[src/rtl/if_id_fetch_ctrl.sv]
// rtl/if_id_fetch_ctrl.sv - fetch PC and IF/ID register driven by hazard-unit stall/flush/pc_write
//
// Ports:
//   clk_i, rst_i (sync, active-high)
//   stall_i, flush_i, pc_write_i, branch_target_i : hazard unit controls
//   instr_i        : instruction memory data for address pc_o
//   pc_o           : current fetch address
//   if_id_pc_o, if_id_instr_o, if_id_valid_o : IF/ID pipeline register
//   hazard_err_o   : sticky protocol error (cleared by reset only)
//   stall_count_o, flush_count_o, bubble_count_o : only with IF_ID_FETCH_STATS_EN
//
// Optional feature macro: IF_ID_FETCH_STATS_EN (adds saturating event counters).
module if_id_fetch_ctrl #(
  parameter logic [31:0] RESET_PC    = 32'h0000_0000,
  parameter logic [31:0] NOP_INSTR   = 32'h0000_0013,
  parameter int          STALL_LIMIT = 2
) (
  input  logic        clk_i,
  input  logic        rst_i,
  input  logic        stall_i,
  input  logic        flush_i,
  input  logic        pc_write_i,
  input  logic [31:0] branch_target_i,
  input  logic [31:0] instr_i,
  output logic [31:0] pc_o,
  output logic [31:0] if_id_pc_o,
  output logic [31:0] if_id_instr_o,
  output logic        if_id_valid_o,
`ifdef IF_ID_FETCH_STATS_EN
  output logic [31:0] stall_count_o,
  output logic [31:0] flush_count_o,
  output logic [31:0] bubble_count_o,
`endif
  output logic        hazard_err_o
);

  localparam int CW = $clog2(STALL_LIMIT + 2);
  localparam logic [CW-1:0] CNT_LIM = CW'(STALL_LIMIT);
  localparam logic [CW-1:0] CNT_SAT = CW'(STALL_LIMIT + 1);

  typedef enum logic [1:0] {BOOT, RUN, STALL, FLUSH} state_t;
  // HOLD: no stall/flush but pc_write_i=0, so the PC holds and IF/ID takes a bubble.
  typedef enum logic [1:0] {ACT_STALL, ACT_FLUSH, ACT_HOLD, ACT_ADV} act_t;

  state_t        state_q, state_d;
  act_t          act;
  logic [CW-1:0] stall_cnt_q;
  logic [31:0]   pc_d, ifid_pc_d, ifid_instr_d;
  logic          ifid_valid_d, err_set;

  // Action decode: stall beats flush beats advance. A flush with pc_write_i=0
  // still redirects, since the taken branch must not be lost.
  always_comb begin
    act = ACT_ADV;
    if (stall_i)          act = ACT_STALL;
    else if (flush_i)     act = ACT_FLUSH;
    else if (!pc_write_i) act = ACT_HOLD;
  end

  // State register
  always_ff @(posedge clk_i) begin
    if (rst_i) state_q <= BOOT;
    else       state_q <= state_d;
  end

  // Next-state logic: the state records the action taken this cycle.
  always_comb begin
    state_d = state_q;
    case (act)
      ACT_STALL: state_d = STALL;
      ACT_FLUSH: state_d = FLUSH;
      ACT_HOLD:  state_d = state_q;
      default:   state_d = RUN;
    endcase
  end

  // Output/datapath decode
  always_comb begin
    pc_d         = pc_o;
    ifid_pc_d    = if_id_pc_o;
    ifid_instr_d = if_id_instr_o;
    ifid_valid_d = if_id_valid_o;
    err_set      = 1'b0;
    case (act)
      ACT_STALL: begin
        // Protocol: a stall must hold the PC, and must not run too long.
        err_set = pc_write_i || (stall_cnt_q >= CNT_LIM);
      end
      ACT_FLUSH: begin
        pc_d         = branch_target_i;
        ifid_pc_d    = pc_o;
        ifid_instr_d = NOP_INSTR;
        ifid_valid_d = 1'b0;
      end
      ACT_HOLD: begin
        ifid_pc_d    = pc_o;
        ifid_instr_d = NOP_INSTR;
        ifid_valid_d = 1'b0;
      end
      default: begin
        pc_d         = pc_o + 32'd4;
        ifid_pc_d    = pc_o;
        ifid_instr_d = instr_i;
        ifid_valid_d = 1'b1;
      end
    endcase
  end

  always_ff @(posedge clk_i) begin
    if (rst_i) begin
      pc_o          <= RESET_PC;
      if_id_pc_o    <= 32'd0;
      if_id_instr_o <= NOP_INSTR;
      if_id_valid_o <= 1'b0;
      hazard_err_o  <= 1'b0;
      stall_cnt_q   <= '0;
    end else begin
      pc_o          <= pc_d;
      if_id_pc_o    <= ifid_pc_d;
      if_id_instr_o <= ifid_instr_d;
      if_id_valid_o <= ifid_valid_d;
      if (err_set) hazard_err_o <= 1'b1;
      if (act != ACT_STALL)         stall_cnt_q <= '0;
      else if (stall_cnt_q != CNT_SAT) stall_cnt_q <= stall_cnt_q + 1'b1;
    end
  end

`ifdef IF_ID_FETCH_STATS_EN
  logic bubble_ev;
  assign bubble_ev = (act == ACT_FLUSH || act == ACT_HOLD) && (state_q != BOOT);

  always_ff @(posedge clk_i) begin
    if (rst_i) begin
      stall_count_o  <= 32'd0;
      flush_count_o  <= 32'd0;
      bubble_count_o <= 32'd0;
    end else begin
      if (act == ACT_STALL && stall_count_o != 32'hFFFF_FFFF)
        stall_count_o <= stall_count_o + 32'd1;
      if (act == ACT_FLUSH && flush_count_o != 32'hFFFF_FFFF)
        flush_count_o <= flush_count_o + 32'd1;
      if (bubble_ev && bubble_count_o != 32'hFFFF_FFFF)
        bubble_count_o <= bubble_count_o + 32'd1;
    end
  end
`endif

endmodule

[config.mk]
export PLATFORM = ihp-sg13g2
export DESIGN_NAME = if_id_fetch_ctrl
export DESIGN_NICKNAME = d
export VERILOG_FILES = /design/src/rtl/if_id_fetch_ctrl.sv
export SDC_FILE = /design/constraint.sdc
export NUM_CORES = 1
export LEC_CHECK = 0
export ABC_AREA = 1
export BUFFER_PORTS_ARGS = -buffer_cell sg13g2_buf_2
export CAP_MARGIN = 20
export CORE_UTILIZATION = 40
export CTS_BUF_LIST = sg13g2_buf_4 sg13g2_buf_8
export DETAILED_ROUTE_END_ITERATION = 10
export PLACE_DENSITY_LB_ADDON = 0.3
export SKIP_LAST_GASP = 1
export SYNTH_ARGS = -nofsm -noshare
export SYNTH_HDL_FRONTEND = slang
export SYNTH_SLANG_ARGS = --single-unit
[constraint.sdc]
create_clock -name clk_i -period 5.2 [get_ports clk_i]
set_input_delay 0 -clock clk_i [delete_from_list [all_inputs] [get_ports clk_i]]
set_output_delay 0 -clock clk_i [all_outputs]
set_load 0.02 [all_outputs]
=== Yosys cells after proc, flatten, opt, wreduce, memory -nomap -nowiden ===
Index checks and enable logic that the tools add are counted.

* Register bits: 100
* Output and inout bits: 98
* Word-level logic and storage cells: 25

* $add $sub $neg: 2
* Order comparisons: 1
* Eq/ne operators: 3
* Mux-type cells: 7
* Reductions and logical operators: 6

{| class="wikitable"
|+ Operator list
! kind !! count
|-
| $pmux 32 s2 || 2
|-
| $add 32x3->32 const B || 1
|-
| $reduce_or 2->1 || 3
|-
| $mux 2 || 2
|-
| $add 2x1->2 const B || 1
|-
| $eq 2x1->1 const B || 1
|-
| $eq 2x2->1 const B || 1
|-
| $ge 2x2->1 const B || 1
|-
| $logic_not 2->1 || 1
|-
| $mux 1 || 2
|-
| $ne 2x2->1 const B || 1
|-
| $pmux 1 s2 || 1
|-
| $reduce_bool 2->1 || 1
|-
| $logic_or 1x1->1 || 1
|}

=== Logic depth before layout (Yosys ltp) ===
Gate-level depths: netlist of run 1.

* Word-level depth: 6
* Gate-level depth with buffers: 15

=== Least setup slack after synthesis of run 1 ===
OpenSTA, ideal clock, no wires.

* Path type: flip-flop to flip-flop
* From: register pc_o[3]
* To: register pc_o[29]
* Setup time: 0.124 ns
* Arrival: 1.935 ns
* Required time: 5.076 ns
* Path slack: 3.140 ns
* Cell stages (with the launch flop): 15
* Clock period less this slack: 2.060 ns
* Path through: dfrbpq_1 > nand3_1 > nor3_2 > nand4_1 > nor3_2 > nand4_1 > buf_4 > nor3_2 > nand4_1 > buf_4 > nor3_2 > a21oi_1 > o21ai_1 > nand2b_2 > a21oi_2

* Cells in the longest elaborated chain, start to end: 2

{| class="wikitable"
|+ Ends and longest elaborated chain
! item !! line !! text
|-
| start: declaration || 25 || <nowiki>output logic [31:0] pc_o,</nowiki>
|-
| start signal: assignment || 118 || <nowiki>pc_o <= pc_d;</nowiki>
|-
| $add 32x3->32 || 101 || <nowiki>pc_d = pc_o + 32'd4;</nowiki>
|-
| $pmux 32 s2 || 84 || <nowiki>case (act)</nowiki>
|}

No other way between the ends.
A chain may end at the register's enable or synchronous reset.

=== Final worst setup path of run 1 ===
Same ends and word-level chain as after synthesis.

==> results of run 1 <==
[power breakdown]
group | switching, mW | internal [mW] | total (mW)
sequential | 0.0176 | 1.08 | 1.10
combinational | 0.100 | 0.0731 | 0.173
clock | 0.200 | 0.245 | 0.446
total | 0.317 | 1.40 | 1.72
[critical path, delay by kind of cell (launching register included)]
family	cells	cell delay [ns]
flops	1	0.23
simple gates	9	2.08
compound gates	3	0.30
[final cells by class]
class | count | area (um2) | area share, %
inverter | 56 | 305 | 2.55
multi-input combinational | 321 | 3020 | 25.3
tie | 100 | 726 | 6.08
clock buffer | 17 | 401 | 3.36
sequential | 100 | 4900 | 41.0
clock inverter | 12 | 65.3 | 0.547
timing repair buffer | 255 | 2520 | 21.1
[flip-flops by register name (all words and copies together) (netlist names)]
name / flops
pc_o: 32
if_id_valid_o: 1
if_id_pc_o: 32
if_id_instr_o: 32
hazard_err_o: 1
stall_cnt_q: 2
[worst paths after layout]
check	cells after the start	slack [ns]	endpoint
setup reg to reg	12	2.48	pc_o[29]
hold / removal	3	0.009	pc_o[4]
hold reg to reg	2	0.29	if_id_pc_o[3]
setup / recovery	12	2.48	pc_o[29]
[layout by cell type (no fill, tap or decap), types with 17 or more instances in the layout]
cell type / synthesis / layout
sg13g2_buf_2: 0 / 166
sg13g2_dfrbpq_1: 100 / 100
sg13g2_tiehi: 1 / 100
sg13g2_a21oi_1: 79 / 79
sg13g2_inv_1: 56 / 68
sg13g2_o21ai_1: 66 / 66
sg13g2_buf_1: 37 / 48
sg13g2_dlygate4sd3_1: 0 / 41
sg13g2_nor2_1: 39 / 39
sg13g2_nand2_1: 39 / 39
sg13g2_a22oi_1: 32 / 32
sg13g2_a21o_1: 17 / 17
sg13g2_buf_8: 0 / 17
[routing by layer]
metal | part of all wire (%) | up-vias | track usage [%]
Metal1 | - | 2414 | -
Metal2 | 56 | 2049 | 23.5
Metal3 | 42 | 69 | 13.0
Metal4 | 1.7 | 0 | 0.0137
Metal5 | 0 | - | 0
[through the flow]
stage	hold WS (ns)	area [um2]	power (mW)
6_report	0.00919	11900	1.72
5_1_grt	0.0207	11900	1.78
4_1_cts	0.000896	11900	1.73
3_5_place_dp	0.177	10800	1.26
3_3_place_gp	0.168	10800	1.26
2_1_floorplan	0.102	9250	1.19
[what timing repair did]
action / CTS / global route
hold buffers: 41 / 0
hold endpoints to repair: 39 / 0
setup buffers: 0 / 0
[kinds of logic (layout without fill, tap and decap cells)]
kind of cell | after synthesis | after routing | share of synthesized area (%)
DFF | 100 | 100 | 57.4
and+or+nand+nor | 112 | 112 | 10.9
xor gates and xnor gates | 9 | 9 | 1.53
AOI/OAI and AO/OA | 200 | 200 | 23.0
other | 1 | 100 | 0.0851
buffers and inverters | 95 | 340 | 7.06
==> impl_summary.log, run 1 <==
[metrics] net count of the finished layout: 920
[metrics] dominant cell type by area after synthesis: sg13g2_dfrbpq_1
[metrics] Final Wtd Congestion: 0.527
[metrics] highest-delay cell along the critical path: sg13g2_nand4_1
[metrics] Metal2 Routed Length: approximately 12 mm
[metrics] Metal4 wire length: roughly 360 um
[metrics] total clock buffers created by CTS: 17
[metrics] clk_skew: 0.00492 ns
[metrics] unique cell type count in the Yosys netlist: 22
[metrics] leading cell types by count after synthesis: 100 x sg13g2_dfrbpq_1, 79 x sg13g2_a21oi_1, 66 x sg13g2_o21ai_1
[metrics] Clock H-tree levels: 4
[metrics] Static Leak: 623 nW
[metrics] Max-cap violations: 0
[metrics] result of the run: finished with violations
[metrics] Port Buffers: 166
[metrics] area growth from synthesis to layout: 40.0%
[metrics] worst r2r src: pc_o[3]
[metrics] most used cell, CP: sg13g2_nor3_2
[metrics] antenna violations before repair: 0
[metrics] pre-CTS setup slack: 2.51 ns
[metrics] minimum clock period after layout: between 2 and 3 ns
[metrics] critical path start-end classification: flop to flop
[metrics] violations in the final reports: max-fanout violations
[metrics] Synth Cell Area: 8530 um2
[metrics] antenna diode instance count: 0
[metrics] Post-Syn Instances: 517
[metrics] critical path endpoint category: flop
[metrics] total wire length: 21.3 mm
[metrics] fraction of final layout cells sized beyond drive strength 1: roughly 22%
[metrics] I/O pin count: 167
[metrics] register clock-pin slew on the reported worst setup and hold paths: 0.03 ns
[metrics] Worst Max-Slew Pin Slew: 0.355 ns
[metrics] total power divided by cell area: 144 nW/um2
[metrics] routed len/inst: 24.7 um
[metrics] cells resized by post-CTS repair: 0
[metrics] latest clock arrival within the worst-skew pair: 0.23 ns
[metrics] placeable core area: 20900 um2
[metrics] first drt pass iteration count: 4
[metrics] class of the worst hold path: input port to flop
[metrics] final worst setup slack: 2.48 ns
[metrics] Startpoint Class: flop
[metrics] number of max-fanout violations in the final report: 1
[metrics] number of synthesized register bits: 100
[metrics] Synth Area per Inst: 16.5 um2
[metrics] remaining max-slew budget at the tightest pin: between 80% and 90%
[metrics] vertical die dimension: 181 um
[metrics] Die Wd: 181 um
[metrics] CTS tree: built
[metrics] number of buffers between clock root and the deepest sink: 2
[metrics] most frequently used cell type in the post-synthesis netlist: sg13g2_dfrbpq_1
[metrics] first-iteration detailed-routing DRC count: between 200 and 250
[metrics] cell types with the largest area share after synthesis: sg13g2_dfrbpq_1 57%, sg13g2_a21oi_1 8.4%, sg13g2_o21ai_1 7.0%, sg13g2_a22oi_1 4.1%, sg13g2_inv_1 3.6%
[metrics] number of clock sinks seen by CTS: 100
[metrics] Initial Utilization: 40.8%
[metrics] Final Hold Violating Endpoints: 0
[metrics] HPWL after DPL: 16.5 mm
[metrics] sequential cell area fraction in the yosys report: 57.4%
[metrics] pin count of the biggest net entering global routing: 17
[metrics] series of cell instances along the critical path: nand3_1, nor3_2, nand4_1, nor3_2, nand4_1, nor3_2, nand4_1, nor3_2, a21oi_1, o21ai_1, nand2b_2, a21oi_2
[metrics] via count: 4532
[metrics] delay of the slowest cell on the worst path: 0.37 ns
[metrics] number of slew-limit violations in the final report: 0
[metrics] min-delay src: branch_target_i[4]
[metrics] count of placed standard cells in the final layout, fillers left out: between 800 and 900
[metrics] YS warnings: 1
[metrics] predominant post-synthesis flop cell: sg13g2_dfrbpq_1
[metrics] Final period util: a little over half
[metrics] residual DRC count: 0
[metrics] post-DR vias/cell: 5.26
[metrics] Antenna Nets Post-Route: 0
[metrics] count of filler cells inserted in the layout: 1176
[metrics] Finished Core Util: 57.2%
[metrics] via count of the first global-routing pass: 4890
[metrics] Synth top area share: around 57%
[metrics] Metal3 wire length: 8.92 mm
[metrics] CP required: 5.31 ns
[metrics] post-placement cell count: ~790
[metrics] total routing resource utilization after global routing: 8.81%
[metrics] Total Neg Setup Slack: 0 ns
[metrics] Rows: 38
[metrics] Die Footprint: 32800 um2
[metrics] f_max: roughly 0.37 GHz
[metrics] GRT overflow: 0
[metrics] CP Max Fanout: 6
[metrics] data arrival time of the critical path: 2.83 ns
[metrics] setup repair after global routing missed its margin: no
[metrics] first-pass GRT wire length: 33.5 mm
[metrics] number of failing setup endpoints in the final timing report: 0
[metrics] Clk Tree Root Cell: sg13g2_buf_8
[metrics] Taps Inserted: 0
[metrics] source of the critical timing path: pc_o[3]
[metrics] Max VDD drop: around 2500 uV
Power figures use the tool's default switching activity.
==> inputs of run 2 (changes only) <==
==> constraint.sdc (replaced) <==
create_clock -name clk_i -period 2.8 [get_ports clk_i]
set_input_delay 0 -clock clk_i [delete_from_list [all_inputs] [get_ports clk_i]]
set_output_delay 0 -clock clk_i [all_outputs]
set_load 0.02 [all_outputs]
==> impl_summary.log, run 2 (synthesis results as in run 1) <==
[metrics] result of the run: finished with violations
[metrics] violations in the final reports: max-fanout violations
[metrics] CP required: 2.91 ns
[metrics] overall power of the completed layout: between 3 and 4 mW
[metrics] first drt pass iteration count: 4
[metrics] critical path start-end classification: flop to flop
[metrics] Max-cap violations: 0
[metrics] placeable core area: 20900 um2
[metrics] largest registers: if_id_instr_o: 32 flops, if_id_pc_o: 32 flops, pc_o: 32 flops
[metrics] via count: 4581
[metrics] Worst Max-Slew Pin Slew: roughly 0.34 ns
[metrics] critical path endpoint category: flop
[metrics] GRT overflow: 0
[metrics] Initial Utilization: between 40% and 50%
[metrics] via count of the first global-routing pass: approximately 4800
[metrics] fraction of final layout cells sized beyond drive strength 1: 22.1%
[metrics] series of cell instances along the critical path: nand3_1, nor3_2, nand4_1, nor3_2, nand4_1, nor3_2, nand4_1, buf_4, nor3_2, a21oi_1, o21ai_1, nand2b_2, a21oi_2
[metrics] first-iteration detailed-routing DRC count: 259
[metrics] number of slew-limit violations in the final report: 0
[metrics] Metal2 Routed Length: ~12 mm
[metrics] post-placement cell count: 792
[metrics] Metal3 wire length: approximately 9 mm
[metrics] count of filler cells inserted in the layout: around 1200
[metrics] Metal4 wire length: 513 um
[metrics] delay of the slowest cell on the worst path: 0.31 ns
[metrics] Final Hold Violating Endpoints: 0
[metrics] number of clock sinks seen by CTS: 100
[metrics] Startpoint Class: flop
[metrics] Taps Inserted: 0
[metrics] I/O pin count: ~170
[metrics] HPWL after DPL: 16.6 mm
[metrics] minimum clock period after layout: about 2.6 ns
[metrics] cells resized by post-CTS repair: 0
[metrics] CTS tree: built
[metrics] Port Buffers: 166
[metrics] vertical die dimension: 181 um
[metrics] antenna violations before repair: 0
[metrics] Clk Tree Root Cell: sg13g2_buf_8
[metrics] Final period util: 91.1%
[metrics] remaining max-slew budget at the tightest pin: 86.6%
[metrics] Die Wd: 181 um
[metrics] data arrival time of the critical path: about 2.7 ns
[metrics] Clock H-tree levels: 4
[metrics] most common cell after layout, fill and taps aside: sg13g2_buf_2
[metrics] clk_skew: slightly above 0.006 ns
[metrics] area growth from synthesis to layout: 40.5%
[metrics] total wire length: 21.0 mm
[metrics] Max VDD drop: 2920 uV
[metrics] residual DRC count: 0
[metrics] CP Max Fanout: 6
[metrics] number of failing setup endpoints in the final timing report: 0
[metrics] number of max-fanout violations in the final report: 1
[metrics] total routing resource utilization after global routing: under 10%
[metrics] antenna diode instance count: 0
[metrics] most used cell, CP: sg13g2_nor3_2
[metrics] total clock buffers created by CTS: 17
[metrics] total power divided by cell area: about 270 nW/um2
[metrics] Final Wtd Congestion: 0.525
[metrics] post-DR vias/cell: approximately 5.3
[metrics] Rows: 38
[metrics] leading cell types in the layout, fill and taps excluded: 166 x sg13g2_buf_2, 100 x sg13g2_dfrbpq_1, 100 x sg13g2_tiehi, 79 x sg13g2_a21oi_1, 68 x sg13g2_inv_1
[metrics] pin count of the biggest net entering global routing: 17
[metrics] net count of the finished layout: 924
[metrics] register clock-pin slew on the reported worst setup and hold paths: 0.03 ns
[metrics] first-pass GRT wire length: approximately 33 mm
[metrics] highest-delay cell along the critical path: sg13g2_nand4_1
[metrics] count of placed standard cells in the final layout, fillers left out: roughly 870
[metrics] Antenna Nets Post-Route: 0
[metrics] number of buffers between clock root and the deepest sink: 2
[metrics] class of the worst hold path: input port to flop
[metrics] Total Neg Setup Slack: 0 ns
[metrics] Die Footprint: approximately 33000 um2
[metrics] routed len/inst: 24.3 um
[metrics] Static Leak: just over 600 nW
[metrics] f_max: 0.392 GHz
[metrics] Finished Core Util: 57.4%
[metrics] latest clock arrival within the worst-skew pair: 0.23 ns
==> run 2: changes by cell type in the layout (fill, tap and decap cells not counted) <==
| cell | before | now |
|---|---|---|
| sg13g2_buf_1 | 48 | 50 |
| sg13g2_buf_4 | 0 | 1 |
| sg13g2_dlygate4sd3_1 | 41 | 42 |
==> run 2: what timing repair did <==
action | 4_1_cts | 5_1_grt
setup buffers | 0 | 2
hold endpoints to repair | 39 | 1
endpoints found under the setup margin | 0 | 7
hold buffers | 41 | 1
==> run 2: layer usage <==
metal / global-route usage, % / up-vias / part of all wire, %
Metal1: - / 2429 / -
Metal2: 22.3 / 2068 / 55
Metal3: 13.3 / 84 / 43
Metal4: 0 / 0 / 2.4
Metal5: 0 / - / 0
==> run 2: path summary, 6_finish.rpt <==
check                                   startpoint             end  depth (start not counted)  slack [ns]
worst min-delay path            branch_target_i[9]         pc_o[9]                          3        0.03
worst max-delay path                       pc_o[3]        pc_o[29]                         13        0.25
worst max register to register             pc_o[3]        pc_o[29]                         13        0.25
worst min register to register      stall_cnt_q[0]  stall_cnt_q[0]                          1        0.28
==> run 2: layout make-up <==
class | count | area (um2) | area share (%)
clock buffers | 17 | 401 | 3.34
clock inverters | 12 | 65.3 | 0.545
inverters | 56 | 305 | 2.54
multi-input cells | 321 | 3020 | 25.2
flip-flops and latches | 100 | 4900 | 40.9
tie cells | 100 | 726 | 6.05
repair buffers | 259 | 2570 | 21.4
==> run 2: report_power, final <==
group / switching [mW] / internal, mW / total, mW
Combinational: 0.184 / 0.137 / 0.321
Clock: 0.366 / 0.456 / 0.822
Sequential: 0.0337 / 2.01 / 2.04
Total: 0.584 / 2.60 / 3.18
==> run 2: worst max-delay path: cells and delay by family, from the launching register on <==
| kind | cells | cell delay (ns) |
|---|---|---|
| AO/OA/AOI/OAI | 3 | 0.28 |
| buffers and inverters | 1 | 0.13 |
| flip-flops | 1 | 0.23 |
| AND/OR/NAND/NOR | 9 | 1.78 |
==> run 2: metrics by stage <==
| step | hold slack (ns) | area, um2 | worst slack [ns] |
|---|---|---|---|
| 4_1_cts | 0.00769 | 12000 | 0.131 |
| 2_1_floorplan | 0.102 | 9250 | 0.740 |
| 3_3_place_gp | 0.168 | 10800 | 0.244 |
| 6_report | 0.0265 | 12000 | 0.249 |
| 3_5_place_dp | 0.171 | 10800 | 0.148 |
| 5_1_grt | 0.00901 | 12000 | -0.00571 |
==> inputs of run 3 (changes only) <==
--- a/config.mk
+++ b/config.mk
@@ -8,6 +8,7 @@
 export ABC_AREA = 1
 export BUFFER_PORTS_ARGS = -buffer_cell sg13g2_buf_2
 export CAP_MARGIN = 20
+export CORE_ASPECT_RATIO = 0.5
 export CORE_UTILIZATION = 40
 export CTS_BUF_LIST = sg13g2_buf_4 sg13g2_buf_8
 export DETAILED_ROUTE_END_ITERATION = 10
==> impl_summary.log, run 3 (synthesis results as in run 1) <==
[metrics] Metal2 Routed Length: 11.9 mm
[metrics] total buffers and inverters traversed by the critical path: 1
[metrics] number of max-fanout violations in the final report: 1
[metrics] total clock buffers created by CTS: 17
[metrics] result of the run: finished with violations
[metrics] Antenna Nets Post-Route: 0
[metrics] violations in the final reports: max-fanout violations
[metrics] highest-delay cell along the critical path: sg13g2_nand4_1
[metrics] Max VDD drop: 6870 uV
[metrics] number of buffers between clock root and the deepest sink: 2
[metrics] number of slew-limit violations in the final report: 0
[metrics] latest clock arrival within the worst-skew pair: 0.23 ns
[metrics] placeable core area: 20200 um2
[metrics] total power divided by cell area: 266 nW/um2
[metrics] pin count of the biggest net entering global routing: 17
[metrics] total routing resource utilization after global routing: 8.36%
[metrics] Static Leak: ~580 nW
[metrics] residual DRC count: 0
[metrics] via count of the first global-routing pass: about 4700
[metrics] most used cell, CP: sg13g2_nor3_2
[metrics] via count: 4516
[metrics] Die Wd: 242 um
[metrics] number of failing setup endpoints in the final timing report: 0
[metrics] Port Buffers: ~170
[metrics] Metal4 wire length: roughly 630 um
[metrics] final worst setup slack: around 0.35 ns
[metrics] Taps Inserted: 0
[metrics] class of the worst hold path: input port to flop
[metrics] sequential share of power: around 64%
[metrics] sequential standard cell area: 4900 um2
[metrics] CP required: 2.91 ns
[metrics] remaining max-slew budget at the tightest pin: 76.4%
[metrics] instance area at placement: 10800 um2
[metrics] clock network fraction of design power: 25.9%
[metrics] pre-CTS setup slack: about 0.27 ns
[metrics] f_max: between 0.4 and 0.5 GHz
[metrics] Final Hold Violating Endpoints: 0
[metrics] minimum clock period after layout: ~2.5 ns
[metrics] Clock H-tree levels: 4
[metrics] antenna violations before repair: 0
[metrics] clk_skew: 0.00537 ns
[metrics] delay of the slowest cell on the worst path: 0.28 ns
[metrics] first-pass GRT wire length: 32.4 mm
[metrics] net count of the finished layout: 926
[metrics] total wire length: around 21 mm
[metrics] series of cell instances along the critical path: nand3_1, nor3_2, nand4_1, nor3_2, nand4_1, nor3_2, nand4_1, buf_4, nor3_2, a21oi_1, o21ai_1, nand2b_2, a21oi_2
[metrics] CP Max Fanout: 6
[metrics] routed len/inst: 24.5 um
[metrics] data arrival time of the critical path: 2.56 ns
[metrics] Switch Pwr: 0.590 mW
[metrics] Metal3 wire length: approximately 8.7 mm
[metrics] most common cell after layout, fill and taps aside: sg13g2_buf_2
[metrics] CTS tree: built
[metrics] first drt pass iteration count: 4
[metrics] register clock-pin slew on the reported worst setup and hold paths: 0.03 ns
[metrics] cell type group with the largest total delay on the critical path: simple AND/OR/NAND/NOR gates
[metrics] largest registers: if_id_instr_o: 32 flops, if_id_pc_o: 32 flops, pc_o: 32 flops
[metrics] Initial Utilization: 42.2%
[metrics] combinational share of power: about a tenth
[metrics] first-iteration detailed-routing DRC count: about 260
[metrics] HPWL after DPL: 16.3 mm
[metrics] number of clock sinks seen by CTS: 100
[metrics] multi-input gate area in the final layout: 3020 um2
[metrics] leading cell types in the layout, fill and taps excluded: 166 x sg13g2_buf_2, 100 x sg13g2_dfrbpq_1, 100 x sg13g2_tiehi, 79 x sg13g2_a21oi_1, 68 x sg13g2_inv_1
[metrics] Worst Max-Slew Pin Slew: 0.591 ns
[metrics] Clk Tree Root Cell: sg13g2_buf_8
[metrics] post-DR vias/cell: 5.21
[metrics] Total Neg Setup Slack: 0 ns
[metrics] setup repair after global routing missed its margin: no
[metrics] Final period util: 87.7%
[metrics] vertical die dimension: 138 um
[metrics] Die Footprint: 33400 um2
[metrics] count of filler cells inserted in the layout: approximately 1100
[metrics] Rows: 26
[metrics] critical path endpoint category: flop
[metrics] fraction of final layout cells sized beyond drive strength 1: around 22%
[metrics] Final Wtd Congestion: 0.539
[metrics] critical path start-end classification: flop to flop
[metrics] I/O pin count: 167
[metrics] Post-Layout Inst Area: between 10000 and 15000 um2
[metrics] internal cell power: 2.60 mW
[metrics] GRT overflow: 0
[metrics] area growth from synthesis to layout: 40.9%
[metrics] switching share of total power: a little under a fifth
[metrics] Max-cap violations: 0
[metrics] Startpoint Class: flop
[metrics] antenna diode instance count: 0
[metrics] cells resized by post-CTS repair: 0
run 3: layout make-up:
| type | count | area share, % |
|---|---|---|
| Sequential cell | 100 | 40.7 |
| Multi-Input combinational cell | 321 | 25.2 |
| Timing Repair Buffer | 261 | 21.6 |
| Tie cell | 100 | 6.04 |
| Clock buffer | 17 | 3.34 |
| Inverter | 56 | 2.54 |
| Clock inverter | 12 | 0.543 |
run 3: worst paths after layout:
kind | slack, ns | end | cells after the start | startpoint
worst min-delay path | 0.03 | pc_o[5] | 4 | branch_target_i[5]
worst max register to register | 0.35 | pc_o[29] | 13 | pc_o[3]
worst min register to register | 0.28 | stall_cnt_q[0] | 1 | stall_cnt_q[0]
worst max-delay path | 0.35 | pc_o[29] | 13 | pc_o[3]
run 3: timing repair:
item / CTS / global route
setup buffers: 0 / 2
hold buffers: 42 / 2
hold endpoints to repair: 40 / 2
endpoints found under the setup margin: 0 / 5
run 3: worst min-delay path, cell delays in order:
cell             delay (ns)
sg13g2_buf_2           0.06
sg13g2_nand2b_1        0.07
sg13g2_nand3_1         0.05
sg13g2_a21oi_1         0.05
run 3: per-stage QoR:
| step | instances | hold WS (ns) | power [mW] | util (%) |
|---|---|---|---|---|
| after floorplan | 616 | 0.102 | 2.21 | - |
| after global placement | 792 | 0.167 | 2.34 | 53.4 |
| after detailed placement | 792 | 0.174 | 2.34 | 53.4 |
| after CTS | 863 | 0.000742 | 3.22 | 59.1 |
| after global routing | 867 | 0.0321 | 3.31 | 59.4 |
| final | 867 | 0.0333 | 3.19 | 59.4 |
run 3: metal layers:
metal	GRT usage, %	up-vias	part of all wire, %
Metal5	0	-	0
Metal4	0	0	3.0
Metal3	12.8	74	41
Metal2	21.6	2007	56
Metal1	-	2435	-
run 3: power groups by stage:
stage | Sequential, mW | Combinational (mW) | Clock (mW)
after global placement | 2.06 | 0.281 | 0
after CTS | 2.04 | 0.323 | 0.856
after global routing | 2.04 | 0.361 | 0.909
after floorplan | 2.09 | 0.122 | 0
final | 2.04 | 0.325 | 0.828
after detailed placement | 2.06 | 0.285 | 0
